`config.mk`:
```
export PLATFORM = ihp-sg13g2
export DESIGN_NAME = shift_add_multiplier
export DESIGN_NICKNAME = d
export VERILOG_FILES = /design/src/rtl/shift_add_multiplier.sv
export SDC_FILE = /design/constraint.sdc
export NUM_CORES = 1
export LEC_CHECK = 0
export ABC_AREA = 1
export BUFFER_PORTS_ARGS = -buffer_cell sg13g2_buf_2
export CORE_MARGIN = 22
export CORE_UTILIZATION = 58
export DETAILED_ROUTE_END_ITERATION = 10
export PLACE_DENSITY = 0.94
export REMOVE_ABC_BUFFERS = 1
export SETUP_SLACK_MARGIN = 0.2
export SYNTH_ARGS = -nofsm -noshare
export SYNTH_HDL_FRONTEND = slang
export SYNTH_SLANG_ARGS = --single-unit
```
`constraint.sdc`:
```
create_clock -name clk_in -period 2.56 [get_ports clk_in]
set_clock_uncertainty 0.1 [all_clocks]
set_input_delay 0.512 -clock clk_in [delete_from_list [all_inputs] [get_ports clk_in]]
set_output_delay 0.512 -clock clk_in [all_outputs]
set_load 0.05 [all_outputs]
```
`src/rtl/shift_add_multiplier.sv`:
```
// Sequential shift-and-add multiplier feeding a downstream modulus stage.
// Define MULT_RADIX4_EN to retire two multiplier bits per cycle instead of one.
module shift_add_multiplier #(
  parameter int WIDTH = 16
) (
  input  logic               clk_in,
  input  logic               rst_n_in,
  input  logic               ready_in,
  input  logic [WIDTH-1:0]   a_in,
  input  logic [WIDTH-1:0]   b_in,
  input  logic [WIDTH-1:0]   modulus_in,
  input  logic               downstream_busy_in,
  output logic [2*WIDTH-1:0] product_out,
  output logic [WIDTH-1:0]   modulus_out,
  output logic               ready_out,
  output logic               busy_out,
  output logic               valid_out
);

  typedef enum logic [1:0] {
    IDLE = 2'd0,
    MULT = 2'd1,
    HOLD = 2'd2
  } state_t;

`ifdef MULT_RADIX4_EN
  localparam int STEPS = WIDTH / 2;
`else
  localparam int STEPS = WIDTH;
`endif
  localparam int CW = $clog2(WIDTH) + 1;

  state_t             state_q, state_d;
  logic [2*WIDTH-1:0] mcand_q, mcand_d;
  logic [WIDTH-1:0]   mplier_q, mplier_d;
  logic [2*WIDTH-1:0] acc_q, acc_d;
  logic [CW-1:0]      cnt_q, cnt_d;
  logic [WIDTH-1:0]   modReg_q, modReg_d;
  logic [2*WIDTH-1:0] product_q, product_d;
  logic [WIDTH-1:0]   modulus_q, modulus_d;
  logic               ready_q, ready_d;
  logic               valid_q, valid_d;
`ifdef MULT_RADIX4_EN
  logic [2*WIDTH-1:0] partial;
`endif

  always_ff @(posedge clk_in or negedge rst_n_in) begin
    if (!rst_n_in) begin
      state_q   <= IDLE;
      mcand_q   <= '0;
      mplier_q  <= '0;
      acc_q     <= '0;
      cnt_q     <= '0;
      modReg_q  <= '0;
      product_q <= '0;
      modulus_q <= '0;
      ready_q   <= 1'b0;
      valid_q   <= 1'b0;
    end else begin
      state_q   <= state_d;
      mcand_q   <= mcand_d;
      mplier_q  <= mplier_d;
      acc_q     <= acc_d;
      cnt_q     <= cnt_d;
      modReg_q  <= modReg_d;
      product_q <= product_d;
      modulus_q <= modulus_d;
      ready_q   <= ready_d;
      valid_q   <= valid_d;
    end
  end

  always_comb begin
    state_d   = state_q;
    mcand_d   = mcand_q;
    mplier_d  = mplier_q;
    acc_d     = acc_q;
    cnt_d     = cnt_q;
    modReg_d  = modReg_q;
    product_d = product_q;
    modulus_d = modulus_q;
    ready_d   = 1'b0;
    valid_d   = 1'b0;
`ifdef MULT_RADIX4_EN
    partial   = '0;
`endif
    case (state_q)
      IDLE: begin
        if (ready_in) begin
          mcand_d  = {{WIDTH{1'b0}}, a_in};
          mplier_d = b_in;
          modReg_d = modulus_in;
          acc_d    = '0;
          cnt_d    = '0;
          state_d  = MULT;
        end
      end
      MULT: begin
`ifdef MULT_RADIX4_EN
        case (mplier_q[1:0])
          2'd1:    partial = mcand_q;
          2'd2:    partial = mcand_q << 1;
          2'd3:    partial = mcand_q + (mcand_q << 1);
          default: partial = '0;
        endcase
        acc_d    = acc_q + partial;
        mcand_d  = mcand_q << 2;
        mplier_d = mplier_q >> 2;
`else
        if (mplier_q[0]) begin
          acc_d = acc_q + mcand_q;
        end
        mcand_d  = mcand_q << 1;
        mplier_d = mplier_q >> 1;
`endif
        // Fixed step count: zero operands still take the full duration.
        cnt_d = cnt_q + CW'(1);
        if (cnt_q == CW'(STEPS - 1)) begin
          state_d = HOLD;
        end
      end
      HOLD: begin
        if (!downstream_busy_in) begin
          product_d = acc_q;
          modulus_d = modReg_q;
          ready_d   = 1'b1;
          valid_d   = 1'b1;
          state_d   = IDLE;
        end
      end
      default: begin
        state_d = IDLE;
      end
    endcase
  end

  assign product_out = product_q;
  assign modulus_out = modulus_q;
  assign ready_out   = ready_q;
  assign valid_out   = valid_q;
  assign busy_out    = (state_q == MULT) || (state_q == HOLD);

endmodule

```
`ihp-sg13g2_excerpts/config.mk`:
```
# From ihp-sg13g2/config.mk (excerpt)
# A value set with ?= is a default, which the design's own settings replace.
export DONT_USE_CELLS += \
sg13g2_lgcp_1 \
sg13g2_sighold \
sg13g2_slgcp_1 \
sg13g2_dfrbp_2
export MIN_ROUTING_LAYER    ?= Metal2
export MAX_ROUTING_LAYER    ?= Metal5
```
`ihp-sg13g2_excerpts/tech.lef`:
```
# From ihp-sg13g2/lef/sg13g2_tech.lef (excerpt)
LAYER Metal1
  TYPE ROUTING ;
  DIRECTION HORIZONTAL ;
  PITCH 0.42 ;
  WIDTH 0.16 ;
END Metal1
LAYER Metal2
  TYPE ROUTING ;
  DIRECTION VERTICAL ;
  PITCH 0.48 ;
  WIDTH 0.20 ;
END Metal2
LAYER Metal3
  TYPE ROUTING ;
  DIRECTION HORIZONTAL ;
  PITCH 0.42 ;
  WIDTH 0.20 ;
END Metal3
LAYER Metal4
  TYPE ROUTING ;
  DIRECTION VERTICAL ;
  PITCH 0.48 ;
  WIDTH 0.20 ;
END Metal4
LAYER Metal5
  TYPE ROUTING ;
  DIRECTION HORIZONTAL ;
  PITCH 0.42 ;
  WIDTH 0.20 ;
END Metal5
# From ihp-sg13g2/lef/sg13g2_stdcell.lef (excerpt)
SITE CoreSite
  CLASS CORE ;
  SIZE 0.48 BY 3.78 ;
END CoreSite
```
`ihp-sg13g2_excerpts/setRC.tcl`:
```
# From ihp-sg13g2/setRC.tcl (excerpt)
# kohm/um and pF/um, for estimates until the routed wires are extracted.
set_layer_rc -layer Metal2 -resistance 2.53519E-03 -capacitance 1.69121E-04
set_layer_rc -layer Metal3 -resistance 1.54329E-03 -capacitance 1.82832E-04
set_layer_rc -layer Metal4 -resistance 6.31424E-04 -capacitance 1.66454E-04
set_layer_rc -layer Metal5 -resistance 6.84051E-04 -capacitance 8.57431E-05
set_wire_rc -signal -resistance 2.07259E-03 -capacitance 1.73072E-04
set_wire_rc -clock -resistance 2.48603E-03 -capacitance 1.44812E-04
```
`ihp-sg13g2_excerpts/cells.lib`:
```
/* Parts of the Liberty data used for synthesis and timing (excerpt, values as in the source).
   Cells: for some kinds of gate, the type with the most total area after synthesis of the first
   run. Some cells of the worst setup path after layout of the first run are included. Some of that
   path's arcs have their delay table, with only the index points near the path's slews and loads.
   Other cells, attributes and tables are omitted. */
/* ihp-sg13g2/lib/sg13g2_stdcell_typ_1p20V_25C.lib */
library (sg13g2_stdcell_typ_1p20V_25C) {
  delay_model : table_lookup;
  capacitive_load_unit (1,pf);
  leakage_power_unit : "1pW";
  time_unit : "1ns";
  voltage_unit : "1V";
  nom_temperature : 25;
  nom_voltage : 1.2;
  operating_conditions (sg13g2_stdcell_typ_1p20V_25C) {
    process : 1;
    temperature : 25;
    voltage : 1.2;
  }
  lu_table_template (TIMING_DELAY_7x7ds1) {
    variable_1 : input_net_transition;
    variable_2 : total_output_net_capacitance;
  }
  cell (sg13g2_a21oi_1) {
    area : 9.072;
    pin (Y) {
      direction : "output";
      function : "!((A1*A2)+B1)";
      max_capacitance : 0.3;
      timing () {
        related_pin : "A1";
        timing_sense : negative_unate;
        timing_type : combinational;
        cell_fall (TIMING_DELAY_7x7ds1) {
          index_1 ("0.0186, 0.0966");
          index_2 ("0.001, 0.0234");
          values ( \
            "0.0394872, 0.134277", \
            "0.0686326, 0.176287" \
          );
        }
      }
    }
    pin (A1) {
      direction : "input";
      capacitance : 0.00301392;
    }
    pin (A2) {
      direction : "input";
      capacitance : 0.00304949;
    }
    pin (B1) {
      direction : "input";
      capacitance : 0.00287829;
    }
  }
  cell (sg13g2_buf_1) {
    area : 7.2576;
    pin (X) {
      direction : "output";
      function : "A";
      max_capacitance : 0.3;
      timing () {
        related_pin : "A";
        timing_sense : positive_unate;
        timing_type : combinational;
        cell_rise (TIMING_DELAY_7x7ds1) {
          index_1 ("0.0186, 0.0966");
          index_2 ("0.001, 0.0234, 0.039");
          values ( \
            "0.0497009, 0.115315, 0.158891", \
            "0.0829743, 0.149228, 0.192875" \
          );
        }
      }
    }
    pin (A) {
      direction : "input";
      capacitance : 0.00226339;
    }
  }
  cell (sg13g2_dfrbpq_1) {
    area : 48.9888;
    cell_leakage_power : 510.516;
    pin (Q) {
      direction : "output";
      function : "IQ";
      max_capacitance : 0.3;
    }
    pin (CLK) {
      direction : "input";
      capacitance : 0.00276968;
    }
    pin (D) {
      direction : "input";
      capacitance : 0.00141962;
    }
    pin (RESET_B) {
      direction : "input";
      capacitance : 0.00508666;
    }
    ff (IQ,IQN) {
      clear : "RESET_B'";
      clocked_on : "CLK";
      next_state : "D";
    }
  }
  cell (sg13g2_dfrbpq_2) {
    area : 50.8032;
    pin (Q) {
      direction : "output";
      function : "IQ";
      max_capacitance : 0.6;
      timing () {
        related_pin : "CLK";
        timing_sense : non_unate;
        timing_type : rising_edge;
        cell_rise (TIMING_DELAY_7x7ds1) {
          index_1 ("0.0186, 0.0966");
          index_2 ("0.001, 0.0468, 0.078");
          values ( \
            "0.167479, 0.239245, 0.282804", \
            "0.205028, 0.276785, 0.320311" \
          );
        }
      }
    }
    pin (CLK) {
      direction : "input";
      capacitance : 0.00277906;
    }
    pin (D) {
      direction : "input";
      capacitance : 0.00142328;
    }
    pin (RESET_B) {
      direction : "input";
      capacitance : 0.00513072;
    }
    ff (IQ,IQN) {
      clear : "RESET_B'";
      clocked_on : "CLK";
      next_state : "D";
    }
  }
  cell (sg13g2_nand2_1) {
    area : 7.2576;
    cell_leakage_power : 81.2456;
    pin (Y) {
      direction : "output";
      function : "!(A*B)";
      max_capacitance : 0.3;
    }
    pin (A) {
      direction : "input";
      capacitance : 0.00288593;
    }
    pin (B) {
      direction : "input";
      capacitance : 0.00297812;
    }
  }
  cell (sg13g2_nand2_2) {
    area : 10.8864;
    pin (Y) {
      direction : "output";
      function : "!(A*B)";
      max_capacitance : 0.6;
      timing () {
        related_pin : "B";
        timing_sense : negative_unate;
        timing_type : combinational;
        cell_fall (TIMING_DELAY_7x7ds1) {
          index_1 ("0.0186, 0.0966, 0.174, 0.3294");
          index_2 ("0.001, 0.0468, 0.078");
          values ( \
            "0.0335398, 0.133185, 0.199677", \
            "0.0573555, 0.170153, 0.237361", \
            "0.0707263, 0.201703, 0.271956", \
            "0.0874377, 0.253501, 0.332187" \
          );
        }
      }
    }
    pin (A) {
      direction : "input";
      capacitance : 0.00559162;
    }
    pin (B) {
      direction : "input";
      capacitance : 0.00571313;
    }
  }
  cell (sg13g2_nand3b_1) {
    area : 12.7008;
    pin (Y) {
      direction : "output";
      function : "!(!A_N*B*C)";
      max_capacitance : 0.3;
      timing () {
        related_pin : "A_N";
        timing_sense : positive_unate;
        timing_type : combinational;
        cell_fall (TIMING_DELAY_7x7ds1) {
          index_1 ("0.0186, 0.0966");
          index_2 ("0.001, 0.0234");
          values ( \
            "0.0761481, 0.214057", \
            "0.107709, 0.245637" \
          );
        }
      }
    }
    pin (A_N) {
      direction : "input";
      capacitance : 0.00222256;
    }
    pin (B) {
      direction : "input";
      capacitance : 0.00297309;
    }
    pin (C) {
      direction : "input";
      capacitance : 0.00298984;
    }
  }
  cell (sg13g2_nor2_1) {
    area : 7.2576;
    cell_leakage_power : 82.9235;
    pin (Y) {
      direction : "output";
      function : "!(A+B)";
      max_capacitance : 0.3;
    }
    pin (A) {
      direction : "input";
      capacitance : 0.00304068;
    }
    pin (B) {
      direction : "input";
      capacitance : 0.00291906;
    }
  }
  cell (sg13g2_o21ai_1) {
    area : 9.072;
    cell_leakage_power : 126.64;
    pin (Y) {
      direction : "output";
      function : "!((A1+A2)*B1)";
      max_capacitance : 0.3;
      timing () {
        related_pin : "A1";
        timing_sense : negative_unate;
        timing_type : combinational;
        cell_rise (TIMING_DELAY_7x7ds1) {
          index_1 ("0.0186, 0.0966, 0.174");
          index_2 ("0.001, 0.0234");
          values ( \
            "0.0668415, 0.223627", \
            "0.0953483, 0.256032", \
            "0.113884, 0.283765" \
          );
        }
      }
    }
    pin (A1) {
      direction : "input";
      capacitance : 0.00337155;
    }
    pin (A2) {
      direction : "input";
      capacitance : 0.0033406;
    }
    pin (B1) {
      direction : "input";
      capacitance : 0.00320963;
    }
  }
}
```
# ---- Word level (Yosys, flattened, before mapping)
# Index checks and enable logic that the tools add are counted.
# Widths: inputs -> output; s select.
dict set report word_totals {
  elab_cells 42
  register_bits 152
  memories 0
  mem_bits_rw 0
  latchBits 0
  mem_bits_ro 0
  output_inout_bits 51
  inputBits 52
}
dict set report op_classes {
  div_mod_pow 0
  n_shift 0
  eq_ne 7
  bitwise 1
  reduce_logical 8
  n_mux 15
  n_addsub 2
  n_mul 0
  n_lt_le_gt_ge 0
}
# op n
set op_table {}
lappend op_table {{$pmux 32 s2} 2}
lappend op_table {{$mux 32} 3}
lappend op_table {{$add 32x32->32} 1}
lappend op_table {{$pmux 16 s2} 1}
lappend op_table {{$mux 16} 1}
lappend op_table {{$pmux 5 s2} 1}
lappend op_table {{$ne 2x2->1 const B} 4}
lappend op_table {{$mux 2} 3}
lappend op_table {{$pmux 2 s3} 1}
lappend op_table {{$reduce_and 2->1} 3}
lappend op_table {{$reduce_and 3->1} 2}
lappend op_table {{$add 5x1->5 const B} 1}
lappend op_table {{$eq 5x4->1 const B} 1}
lappend op_table {{$mux 5} 1}
lappend op_table {{$eq 2x1->1 const B} 1}
lappend op_table {{$eq 2x2->1 const B} 1}
lappend op_table {{$logic_not 2->1} 1}
lappend op_table {{$mux 1} 2}
lappend op_table {{$reduce_bool 2->1} 1}
lappend op_table {{$logic_or 1x1->1} 1}
lappend op_table {{$not 1->1} 1}

# ---- Depth between registers and ports, before layout
# Gate-level depths: netlist of the first run.
dict set report logic_depth {
  depth_word 3
  depth_mapped 35
  ltp_nobuf 35
}

# ---- Least setup slack after synthesis of the first run
# No wires, ideal clock.
dict set report synth_path {
  kind {register to register}
  from {register mcand_q[0]}
  to {register acc_q[31]}
  required_time_ps 2341
  n_path_buf 0
  stages_incl_launch_ff 32
  setup_ps 119
  synth_period_minus_slack_ps 2259
  path_slack_ps 301
  t_arrival_ps 2040
  path_cell_list {dfrbpq_1 nand2_2 o21ai_1 nand2_2 nand2_2 nand2_2 nand2b_2 nand3_1 nand2b_2 nand3_1 nand2_2 nand2_2 nand2_2 nand2_2 nand2_2 nand3_1 nand2_2 nand2_2 o21ai_1 nand2_2 nand2_2 nand2_2 nand2_2 nand3_1 nand2_2 nand2_2 nand2_2 nand3_1 nand2_1 nand2_2 nand3_1 nand2_1}
}
dict set report synth_between {
  elab_chain_cells 3
}
# item line
set synth_rtl {}
lappend synth_rtl {{start: declaration} 34} ;# logic [2*WIDTH-1:0] mcand_q, mcand_d;
lappend synth_rtl {{start signal: assignment} 61} ;# mcand_q <= mcand_d;
lappend synth_rtl {{$add 32x32->32} 111} ;# acc_d = acc_q + mcand_q;
lappend synth_rtl {{$mux 32} 110} ;# if (mplier_q[0]) begin
lappend synth_rtl {{$pmux 32 s2} 87} ;# case (state_q)
lappend synth_rtl {{end signal: assignment} 52} ;# acc_q <= '0;
lappend synth_rtl {{end signal: assignment} 63} ;# acc_q <= acc_d;
lappend synth_rtl {{end: declaration} 36} ;# logic [2*WIDTH-1:0] acc_q, acc_d;
# Every way passes these cells. The select of a mux whose other input is x is not followed.
# A chain may end at the register's enable or synchronous reset.

# ---- Worst setup path after layout of the first run
dict set report layout_path {
  from {register acc_q[0]}
  to {register acc_q[5]}
}
dict set report layout_between {
  elab_chain_cells 3
}
# item line
set layout_rtl {}
lappend layout_rtl {{$add 32x32->32} 111}
lappend layout_rtl {{$mux 32} 110}
lappend layout_rtl {{$pmux 32 s2} 87}
# Every way passes these cells. The select of a mux whose other input is x is not followed.

# ---- Cells and area after synthesis of the first run, for the excerpt's cell types
# cell n total_area_um2
set synth_cells_by_type {}
lappend synth_cells_by_type {dfrbpq_1 152 7446.3}
lappend synth_cells_by_type {nand2_1 163 1183.0}
lappend synth_cells_by_type {o21ai_1 103 934.4}
lappend synth_cells_by_type {nor2_1 117 849.1}
lappend synth_cells_by_type {a21oi_1 92 834.6}
lappend synth_cells_by_type {nand2_2 33 359.3}
lappend synth_cells_by_type {buf_1 38 275.8}
lappend synth_cells_by_type {nand3b_1 3 38.1}
lappend synth_cells_by_type {{types not in the excerpt (13)} 218 1756.3}
lappend synth_cells_by_type {total 919 13676.9}

# ---- Cell delays on the worst setup path of the routed design of the first run
# With extracted wires. A load is pins plus wire; the timer also models wire resistance, so a delay can differ from the table's value at that load.
dict set report layout_launch {
  kind {register to register}
  launch_clock_arrival_ns 0.3689
}
# cell arc edge_in_out input_wire_delay_ns input_slew_ns load_cap_pF arc_delay_ns t_out_ns
set layout_path_arcs {}
lappend layout_path_arcs {dfrbpq_2 {CLK to Q} {rise to rise} 0.0000 0.0295 0.0178 0.1989 0.5678}
lappend layout_path_arcs {nand2_2 {B to Y} {rise to fall} 0.0003 0.0488 0.0157 0.0763 0.6444}
lappend layout_path_arcs {o21ai_1 {A1 to Y} {fall to rise} 0.0003 0.0601 0.0181 0.2029 0.8477}
lappend layout_path_arcs {nand2_2 {B to Y} {rise to fall} 0.0004 0.2063 0.0160 0.1194 0.9674}
lappend layout_path_arcs {nand2_2 {A to Y} {fall to rise} 0.0003 0.0776 0.0153 0.0608 1.0285}
lappend layout_path_arcs {nand2_2 {A to Y} {rise to fall} 0.0001 0.0639 0.0226 0.0928 1.1214}
lappend layout_path_arcs {nand2b_2 {B to Y} {fall to rise} 0.0002 0.0825 0.0131 0.0580 1.1796}
lappend layout_path_arcs {buf_1 {A to X} {rise to rise} 0.0002 0.0462 0.0062 0.0766 1.2564}
lappend layout_path_arcs {buf_1 {A to X} {rise to rise} 0.0001 0.0349 0.0038 0.0648 1.3212}
lappend layout_path_arcs {buf_1 {A to X} {rise to rise} 0.0000 0.0257 0.0033 0.0594 1.3806}
lappend layout_path_arcs {buf_1 {A to X} {rise to rise} 0.0000 0.0234 0.0057 0.0656 1.4462}
lappend layout_path_arcs {buf_1 {A to X} {rise to rise} 0.0001 0.0325 0.0040 0.0644 1.5106}
lappend layout_path_arcs {{[... 9 more ...]} - - - - - - -}
lappend layout_path_arcs {buf_1 {A to X} {rise to rise} 0.0001 0.0370 0.0158 0.1009 2.2643}
lappend layout_path_arcs {buf_1 {A to X} {rise to rise} 0.0004 0.0724 0.0106 0.1009 2.3656}
lappend layout_path_arcs {buf_1 {A to X} {rise to rise} 0.0002 0.0527 0.0080 0.0849 2.4507}
lappend layout_path_arcs {buf_1 {A to X} {rise to rise} 0.0001 0.0422 0.0066 0.0763 2.5272}
lappend layout_path_arcs {buf_1 {A to X} {rise to rise} 0.0001 0.0366 0.0042 0.0668 2.5940}
lappend layout_path_arcs {buf_1 {A to X} {rise to rise} 0.0000 0.0273 0.0055 0.0666 2.6607}
lappend layout_path_arcs {buf_1 {A to X} {rise to rise} 0.0001 0.0319 0.0128 0.0897 2.7505}
lappend layout_path_arcs {buf_1 {A to X} {rise to rise} 0.0003 0.0602 0.0147 0.1077 2.8585}
lappend layout_path_arcs {buf_1 {A to X} {rise to rise} 0.0004 0.0685 0.0096 0.0964 2.9554}
lappend layout_path_arcs {a21oi_1 {A1 to Y} {rise to fall} 0.0002 0.0489 0.0104 0.0927 3.0482}
lappend layout_path_arcs {nand3b_1 {A_N to Y} {fall to fall} 0.0002 0.0842 0.0109 0.1634 3.2118}
lappend layout_path_arcs {o21ai_1 {B1 to Y} {fall to rise} 0.0002 0.1290 0.0046 0.0725 3.2845}
dict set report layout_path_end {
  t_arrival_ns 3.2846
  required_time_ns 2.6871
  path_slack_ns -0.5975
}

==> flow_metrics.env, run 1 <==
export IMPL_clk_latency_ps=370
export IMPL_grt_usage_pct=11.2
export IMPL_dp_hpwl_mm=19.7
export IMPL_tap_cell_count=0
export IMPL_dr_pass1_iters=5
export IMPL_overflow=0
export IMPL_tightest_slew_ps=355
export IMPL_min_period_ps=3160
export IMPL_synth_ff_latch_count=152
export IMPL_detail_route_wl_per_cell_um=29.6
export IMPL_status="complete, but fails checks"
export IMPL_cp_top_family="buffers and inverters"
export IMPL_fmax_ghz=0.317
export IMPL_ir_drop_mv=11.3
export IMPL_ys_warn_count=1
export IMPL_cts_tree="done"
export IMPL_powerDensity_nw_per_um2=724
export IMPL_rsz0062_at_grt="yes"
export IMPL_place_congestion=0.523
export IMPL_path_max_fanout=3
export IMPL_grt_pass1_wl_mm=50.5
export IMPL_critPathMaxStageDelay_ps=200
export IMPL_report_final_slew_viol_count=0
export IMPL_critical_path_slowest_cell="dfrbpq_2"
export IMPL_rows=40
export IMPL_remaining_drc_errors=0
export IMPL_cts_hold_buf=0
export IMPL_num_vias=8362
export IMPL_syn_area_um2=13700
export IMPL_grt_max_degree=17
export IMPL_maxCapViolations=0
export IMPL_die_h_um=198
export IMPL_final_common_cell="buf_1"
export IMPL_crit_buf_inv=23
export IMPL_num_antenna_cells=0
export IMPL_cts_root_buf="buf_8"
export IMPL_whs_ps=192
export IMPL_via_per_inst=6.43
export IMPL_worst_endpoint_arrival_ps=3280
export IMPL_drv_fanout=1
export IMPL_area_growth_pct=32.1
export IMPL_antenna_found_initial=0
export IMPL_period_share_pct=123
export IMPL_core_area_um2=23200
export IMPL_mostFrequentLayoutCells="buf_1 (225), nand2_1 (150), dfrbpq_1 (148)"
export IMPL_io_buffers=102
export IMPL_worst_setup_path_start_kind="flip-flop"
export IMPL_setup_viol=13
export IMPL_cpMostUsedCell="buf_1"
export IMPL_place_ws_ps=-1.43
export IMPL_cts_buffers=49
export IMPL_drtIter0Drc=692
export IMPL_clk_pin_slew_ps=30
export IMPL_final_layout_size_suffix_gt1_share_pct=18.6
export IMPL_die_w_um=198
export IMPL_crit_required_ps=2690
export IMPL_routed_wl_mm=38.5
export IMPL_ys_types=21
export IMPL_clock_sinks=152
export IMPL_htreeDepth=5
export IMPL_max_slew_margin_pct=85.8
export IMPL_initial_core_util_pct=59.1
export IMPL_worst_slack_ps=-598
export IMPL_ant_nets=0
export IMPL_hold_viol_final=0
export IMPL_fin_nets=1346
export IMPL_cp_end_kind="flip-flop"
export IMPL_total_power_w=0.0131
export IMPL_path_class="flip-flop to flip-flop"
export IMPL_syn_area_per_cell_um2=14.9
export IMPL_violations="max-fanout violations, negative setup slack"
export IMPL_fin_setup_tns_ps=-3440
export IMPL_clockBufferDepth=3
export IMPL_syn_inst=919
export IMPL_dieArea_um2=39000
export IMPL_grt_pass1_vias=7453
export IMPL_synth_seq_area_share_pct=54.4
export IMPL_hold_class="flip-flop to flip-flop"
export IMPL_fillers=842
export IMPL_pin_count=103
export IMPL_cellLeakagePower_nw=484
## state kept, by name, summed over array words and instances, names as in the netlist
| register | count |
|---|---|
| valid_out | 1 |
| mplier_q | 16 |
| modReg_q | 16 |
| cnt_q | 5 |
| acc_q | 32 |
| modulus_out | 16 |
| product_out | 32 |
| state_q | 2 |
| mcand_q | 32 |
## layout make-up
| type | instances | area, um^2 | share of cell area (%) |
|---|---|---|---|
| clock buffer | 49 | 1500 | 8.33 |
| timing repair buffer | 363 | 3060 | 16.9 |
| clock inverter | 8 | 43.5 | 0.241 |
| inverter | 119 | 648 | 3.59 |
| sequential | 152 | 7450 | 41.3 |
| multi-input combinational | 609 | 5350 | 29.6 |
## synthesized netlist by cell type
cell | instances | area, um^2
nand2_1 | 163 | 1180
dfrbpq_1 | 152 | 7450
inv_1 | 119 | 648
nor2_1 | 117 | 849
o21ai_1 | 103 | 934
a21oi_1 | 92 | 835
buf_1 | 38 | 276
nand2_2 | 33 | 359
nand2b_1 | 28 | 254
nand3_1 | 28 | 254
xor2_1 | 14 | 203
mux2_1 | 8 | 145
xnor2_1 | 6 | 87.1
nor2b_1 | 5 | 45.4
a21o_1 | 3 | 38.1
nand3b_1 | 3 | 38.1
nand2b_2 | 2 | 29.0
nor3_1 | 2 | 18.1
a22oi_1 | 1 | 10.8
and2_1 | 1 | 9.07
buf_4 | 1 | 14.5
## through the flow
step | cells | cell area (um^2) | util [%]
floorplan | 880 | 13400 | -
global placement | 1066 | 14900 | 64.5
detailed placement | 1066 | 14900 | 64.5
CTS | 1239 | 17300 | 74.9
global route | 1300 | 18100 | 78.0
finish | 1300 | 18100 | 78.0
## worst reg2reg max path, delay by kind of cell, from the launching register on
kind	cells	stage delay (ps)
compound gates	3	360
buf+inv	23	1800
flops	1	200
simple gates	6	570
## power breakdown
part / internal, W / switching (W)
clock network: 0.00186 / 0.000878
registers: 0.00466 / 0.000441
logic: 0.00189 / 0.00334
## layer usage
layer,routed length (um),up-vias,global-route usage (%)
Metal5,71,-,0
Metal2,18500,3832,29.8
Metal1,-,3798,-
Metal4,6050,32,2.01
Metal3,13800,700,15.0
## final timing paths
kind	start	depth (start not counted)	endpoint	slack, ps
max in group asynchronous	rst_n_in	4	cnt_q[1]	1310
min reg2reg	cnt_q[2]	2	cnt_q[2]	190
max	acc_q[0]	32	acc_q[5]	-600
min	cnt_q[2]	2	cnt_q[2]	190
max reg2reg	acc_q[0]	32	acc_q[5]	-600
min in group asynchronous	rst_n_in	2	product_out[10]	460
## cell families (layout without fill, tap and decap cells)
logic type / after synthesis / count (layout) / share of synthesized area, %
buf+inv: 158 / 539 / 6.86
simple gates: 382 / 382 / 22.2
mux: 8 / 8 / 1.06
flops: 152 / 152 / 54.4
compound gates: 199 / 199 / 13.3
xor+xnor: 20 / 20 / 2.12
## what timing repair did
item,in CTS,in global routing
setup buffers,116,61
pin swaps,7,11
endpoints found under the setup margin,5,16
cloned,0,0
resized for setup,6,57
Power figures use the tool's default switching activity.
==> run 2, diff against run 1 <==
Clock period 2.56 ns to 3.4 ns, I/O delays scaled along.
==> run 2 against run 1 <==
  * Global-route usage down 1.6 points
  * Hold slack better by 0.91 ps
  * Clock power down 27%
  * Via count down 20%
  * The run ends with max-fanout violations unresolved
  * Sequential cell count unchanged
  * Critical path depth down 1
  * Largest power group is now registers
  * Utilization down 6.7 points
  * Setup slack better by 1300 ps
  * Critical endpoint is now acc_q[31]
  * Wire length down 29%
  * Cell area down 8.6%
  * Final cell count down 13%
==> flow_metrics.env, run 2 (synthesis results as in run 1) <==
export IMPL_power_frac_comb_pct=33.1
export IMPL_cp_end_kind="flip-flop"
export IMPL_dr_pass1_iters=4
export IMPL_hold_viol_final=0
export IMPL_clock_sinks=152
export IMPL_status="complete, but fails checks"
export IMPL_clockBufferDepth=3
export IMPL_num_antenna_cells=0
export IMPL_min_period_ps=2670
export IMPL_final_cells=1127
export IMPL_cts_setup_buffers=0
export IMPL_clk_pin_slew_ps=30
export IMPL_rows=40
export IMPL_fmax_ghz=0.375
export IMPL_pwr_share_clk_pct=23.2
export IMPL_grt_usage_pct=9.59
export IMPL_tap_cell_count=0
export IMPL_ant_nets=0
export IMPL_core_area_um2=23200
export IMPL_mostFrequentLayoutCells="nand2_1 (163), dfrbpq_1 (152), inv_1 (127)"
export IMPL_die_h_um=198
export IMPL_worst_setup_path_start_kind="flip-flop"
export IMPL_final_layout_size_suffix_gt1_share_pct=16.7
export IMPL_report_final_slew_viol_count=0
export IMPL_power_switching_w=0.00280
export IMPL_path_class="flip-flop to flip-flop"
export IMPL_powerDensity_nw_per_um2=527
export IMPL_hold_class="flip-flop to flip-flop"
export IMPL_worst_endpoint_arrival_ps=2820
export IMPL_htreeDepth=5
export IMPL_r2r_cells=31
export IMPL_antenna_found_initial=0
export IMPL_cts_root_buf="buf_8"
export IMPL_max_slew_margin_pct=70.9
export IMPL_period_share_pct=78.4
export IMPL_r2r_start="mcand_q[0]"
export IMPL_place_congestion=0.530
export IMPL_post_cts_resize_count=0
export IMPL_area_growth_pct=20.7
export IMPL_cts_hold_buf=0
export IMPL_overflow=0
export IMPL_place_inst=1070
export IMPL_min_to="modulus_out[7]"
export IMPL_crit_required_ps=3550
export IMPL_cellLeakagePower_nw=540
export IMPL_io_buffers=102
export IMPL_remaining_drc_errors=0
export IMPL_grt_pass1_vias=6694
export IMPL_fin_nets=1173
export IMPL_grt_max_degree=17
export IMPL_fillers=1050
export IMPL_critical_path_slowest_cell="dfrbpq_1"
export IMPL_rsz0062_at_grt="no"
export IMPL_tightest_slew_ps=729
export IMPL_cts_tree="done"
export IMPL_grt_pass1_wl_mm=43.2
export IMPL_routed_wl_mm=27.5
export IMPL_dp_hpwl_mm=20.1
export IMPL_violations="max-fanout violations"
export IMPL_drtIter0Drc=310
export IMPL_pwr_share_seq_pct=43.7
export IMPL_cpMostUsedCell="nand2_2"
export IMPL_die_w_um=198
export IMPL_r2r_setup_slack_ps=730
export IMPL_setup_viol=0
export IMPL_clk_latency_ps=370
export IMPL_num_vias=6713
export IMPL_via_per_inst=5.96
export IMPL_ir_drop_mv=5.29
export IMPL_sw_frac_of_total_pct=32.2
export IMPL_drv_fanout=1
export IMPL_p_int_w=0.00589
export IMPL_detail_route_wl_per_cell_um=24.4
export IMPL_initial_core_util_pct=59.1
export IMPL_hold_path_cell_count=2
export IMPL_path_max_fanout=4
export IMPL_maxCapViolations=0
export IMPL_critPathMaxStageDelay_ps=200
export IMPL_place_area_um2=15000
export IMPL_regToRegEndpoint="acc_q[31]"
export IMPL_dieArea_um2=39000
export IMPL_min_from="modReg_q[7]"
export IMPL_pin_count=103
export IMPL_cts_buffers=49
export IMPL_final_common_cell="nand2_1"
export IMPL_stdcell_area_um2=16500
==> run 2: changes by cell type in the layout (fill, tap and decap cells not counted) <==
cell / delta
a21oi_1: +2
a21oi_2: -2
nor2_2: -1
buf_8: -12
nor2_1: +1
dfrbpq_2: -4
dfrbpq_1: +4
buf_1: -139
nand2_2: -13
buf_2: -22
nand2_1: +13
==> run 2: stage by stage <==
step | hold WS [ps] | setup TNS, ps | worst slack, ps | utilization (%) | power [W]
floorplan | 166 | -26180 | -552 | - | 0.00580
global placement | 177 | 0 | 977 | 64.6 | 0.00647
detailed placement | 180 | 0 | 814 | 64.6 | 0.00661
CTS | 188 | 0 | 767 | 71.3 | 0.00870
global route | 204 | 0 | 475 | 71.3 | 0.00917
finish | 193 | 0 | 733 | 71.3 | 0.00870
==> run 2: area by class of cell <==
cell class                      count  area (um^2)  area share (%)
Sequential cell                   152         7450            45.1
Multi-Input combinational cell    609         5290            32.1
Timing Repair Buffer              190         1570            9.50
Clock buffer                       49         1500            9.11
Inverter                          119          648            3.93
Clock inverter                      8         43.5           0.264
==> run 2: metal layers <==
| layer | global-route usage (%) | vias up | routed length [um] |
|---|---|---|---|
| Metal2 | 25.3 | 3030 | 14800 |
| Metal3 | 14.0 | 233 | 11100 |
| Metal4 | 0.401 | 4 | 1460 |
| Metal1 | - | 3446 | - |
| Metal5 | 0 | - | 43 |
==> run 2: power groups by stage <==
stage | clock network (W) | registers (W) | logic, W
after floorplan | 0 | 0.00408 | 0.00172
after global placement | 0 | 0.00378 | 0.00270
after detailed placement | 0 | 0.00381 | 0.00280
after CTS | 0.00203 | 0.00380 | 0.00287
after global routing | 0.00212 | 0.00385 | 0.00320
final | 0.00201 | 0.00380 | 0.00288
==> run 2: worst max-delay path: cells and delay by family (launching register included) <==
family	cells	cell delay, ps
compound gates	2	380
flops	1	200
simple gates	29	1880
==> run 2: worst max-delay path by stage <==
stage                       startpoint         endpoint  slack, ps  depth (start not counted)
floorplan           downstream_busy_in  product_out[14]       -550                          2
global placement            mcand_q[0]        acc_q[30]        980                         35
detailed placement          mcand_q[0]        acc_q[31]        810                         31
CTS                         mcand_q[0]        acc_q[31]        770                         31
global route                mcand_q[0]        acc_q[31]        470                         31
finish                      mcand_q[0]        acc_q[31]        730                         31
==> run 3, diff against run 2 <==
Settings changed: ABC_AREA 1 to 0, CORE_UTILIZATION 58 to 59.
Clock period 3.4 ns to 2.77 ns, I/O delays scaled along.
==> run 3 against run 2 <==
  * The flow still finishes with violations (max-fanout violations)
  * Final cell count is 5.9% lower
  * Via count rose by 1.1%
  * Fmax increased by 14%
  * Die area grew 6.7%
  * Hold slack worse by 11 ps
  * Critical path depth down 18
  * Sequential share of layout area fell by 2.3 points
  * Sequential power increased by 19%
  * Largest cell class unchanged
  * Combinational power down 13%
  * Total power grew 9.0%
  * Synthesized area grew 11%
==> flow_metrics.env, run 3 <==
export IMPL_status="complete, but fails checks"
export IMPL_violations="max-fanout violations"
export IMPL_path_max_fanout=7
export IMPL_area_growth_pct=14.9
export IMPL_maxCapViolations=0
export IMPL_grt_pass1_wl_mm=44.4
export IMPL_ys_warn_count=1
export IMPL_worst_setup_path_start_kind="flip-flop"
export IMPL_post_cts_resize_count=0
export IMPL_dp_hpwl_mm=21.0
export IMPL_fillers=1150
export IMPL_rows=42
export IMPL_overflow=0
export IMPL_antenna_found_initial=0
export IMPL_hold_class="flip-flop to flip-flop"
export IMPL_r2r_start="acc_q[11]"
export IMPL_cts_root_buf="buf_8"
export IMPL_routed_wl_mm=27.9
export IMPL_fin_util_pct=68.5
export IMPL_drtIter0Drc=391
export IMPL_synth_ff_latch_count=152
export IMPL_remaining_drc_errors=0
export IMPL_cts_tree="done"
export IMPL_powerDensity_nw_per_um2=546
export IMPL_yosysMostFrequentCell="dfrbpq_1"
export IMPL_final_layout_size_suffix_gt1_share_pct=15.0
export IMPL_num_antenna_cells=0
export IMPL_synth_seq_area_share_pct=49.3
export IMPL_yosys_area_top_type="dfrbpq_1"
export IMPL_syn_area_per_cell_um2=16.8
export IMPL_final_common_cell="dfrbpq_1"
export IMPL_whs_ps=182
export IMPL_syn_inst=901
export IMPL_worst_slack_ps=436
export IMPL_die_w_um=204
export IMPL_grt_usage_pct=9.02
export IMPL_worstSetupStartpoint="acc_q[11]"
export IMPL_path_class="flip-flop to flip-flop"
export IMPL_tap_cell_count=0
export IMPL_core_area_um2=25400
export IMPL_grt_pass1_vias=6682
export IMPL_clockBufferDepth=3
export IMPL_tightest_slew_ps=424
export IMPL_drv_fanout=1
export IMPL_place_congestion=0.524
export IMPL_report_final_slew_viol_count=0
export IMPL_cts_hold_buf=0
export IMPL_synth_area_top_cells="dfrbpq_1 (49%), mux2_1 (7.9%), o21ai_1 (5.7%)"
export IMPL_grt_max_degree=17
export IMPL_crit_required_ps=2910
export IMPL_synthFlopType="dfrbpq_1"
export IMPL_routed_top_layer="Metal4"
export IMPL_die_h_um=204
export IMPL_num_vias=6785
export IMPL_wl_metal3_mm=11.6
export IMPL_cts_buffers=49
export IMPL_ant_nets=0
export IMPL_place_ws_ps=492
export IMPL_syn_area_um2=15100
export IMPL_synthTopCellsByCount="dfrbpq_1 (152), o21ai_1 (95), nand2_1 (85)"
export IMPL_setup_viol=0
export IMPL_cts_setup_buffers=0
export IMPL_clk_pin_slew_ps=30
export IMPL_period_share_pct=84.3
export IMPL_via_per_inst=6.39
export IMPL_final_cells=1061
export IMPL_place_inst=1004
export IMPL_io_buffers=102
export IMPL_hold_viol_final=0
export IMPL_initial_core_util_pct=59.6
export IMPL_wl_metal2_mm=15.2
export IMPL_ir_drop_mv=8.05
export IMPL_pin_count=103
export IMPL_fmax_ghz=0.428
export IMPL_dr_pass1_iters=5
export IMPL_fin_nets=1107
export IMPL_mostFrequentLayoutCells="dfrbpq_1 (152), buf_2 (105), o21ai_1 (95)"
export IMPL_rsz0062_at_grt="no"
export IMPL_cp_end_kind="flip-flop"
export IMPL_netlist_area_leader_share_pct=49.3
export IMPL_seq_area_um2=7450
export IMPL_clock_sinks=152
export IMPL_dieArea_um2=41600
export IMPL_wl_metal4_mm=1.11
export IMPL_clk_latency_ps=370
export IMPL_max_slew_margin_pct=83.1
export IMPL_min_period_ps=2330
export IMPL_min_from="mplier_q[1]"
export IMPL_multiInputGateArea_um2=6510
export IMPL_worst_endpoint_arrival_ps=2480
export IMPL_cellLeakagePower_nw=630
export IMPL_htreeDepth=5
export IMPL_detail_route_wl_per_cell_um=26.3
export IMPL_ys_types=32
-- run 3: layout make-up --
type,count,area share (%)
clock buffer,49,8.66
timing repair buffer,195,9.28
sequential,152,42.9
inverter,47,1.47
clock inverter,8,0.251
multi-input combinational,610,37.5
-- run 3: critical path, stage by stage, from the launching register on --
cell and delay [ps]:
dfrbpq_1 190, buf_1 140, a21o_1 140, a221oi_1 150
nor3_1 100, or4_1 210, or4_1 220, a221oi_1 210
or2_1 170, a221oi_1 120, nor4_2 170, xnor2_1 140
a22oi_1 80, o21ai_1 40
-- run 3: final timing paths --
kind | end | slack [ps] | cells after the start
max reg2reg | acc_q[31] | 440 | 13
min | mplier_q[1] | 180 | 2
min reg2reg | mplier_q[1] | 180 | 2
min in group asynchronous | mcand_q[3] | 500 | 2
max in group asynchronous | acc_q[24] | 1540 | 4
max | acc_q[31] | 440 | 13
-- run 3: layer usage --
metal	up-vias	track usage, %
Metal3	234	13.2
Metal5	-	0
Metal4	0	0.171
Metal2	3048	24.0
Metal1	3503	-
-- run 3: report_power, final --
part           total (W)  switching, W  internal [W]
Sequential       0.00453      0.000505       0.00403
Clock            0.00245      0.000733       0.00172
Combinational    0.00250       0.00151      0.000990
-- run 3: kinds of logic after synthesis --
family                 Yosys count  synth area share [%]
AO/OA/AOI/OAI                  230                  15.2
buffers and inverters          139                  7.67
flip-flops                     152                  49.3
multiplexers                    66                  7.92
XOR/XNOR                        46                  4.42
AND/OR/NAND/NOR                268                  15.5
-- run 3: stage by stage --
stage,power [W],TNS (ps),instance area [um^2]
6_report,0.00948,0,17400
5_1_grt,0.00993,0,17400
3_3_place_gp,0.00683,0,15800
3_5_place_dp,0.00698,0,15800
4_1_cts,0.00948,0,17400
2_1_floorplan,0.00616,-6010,14200
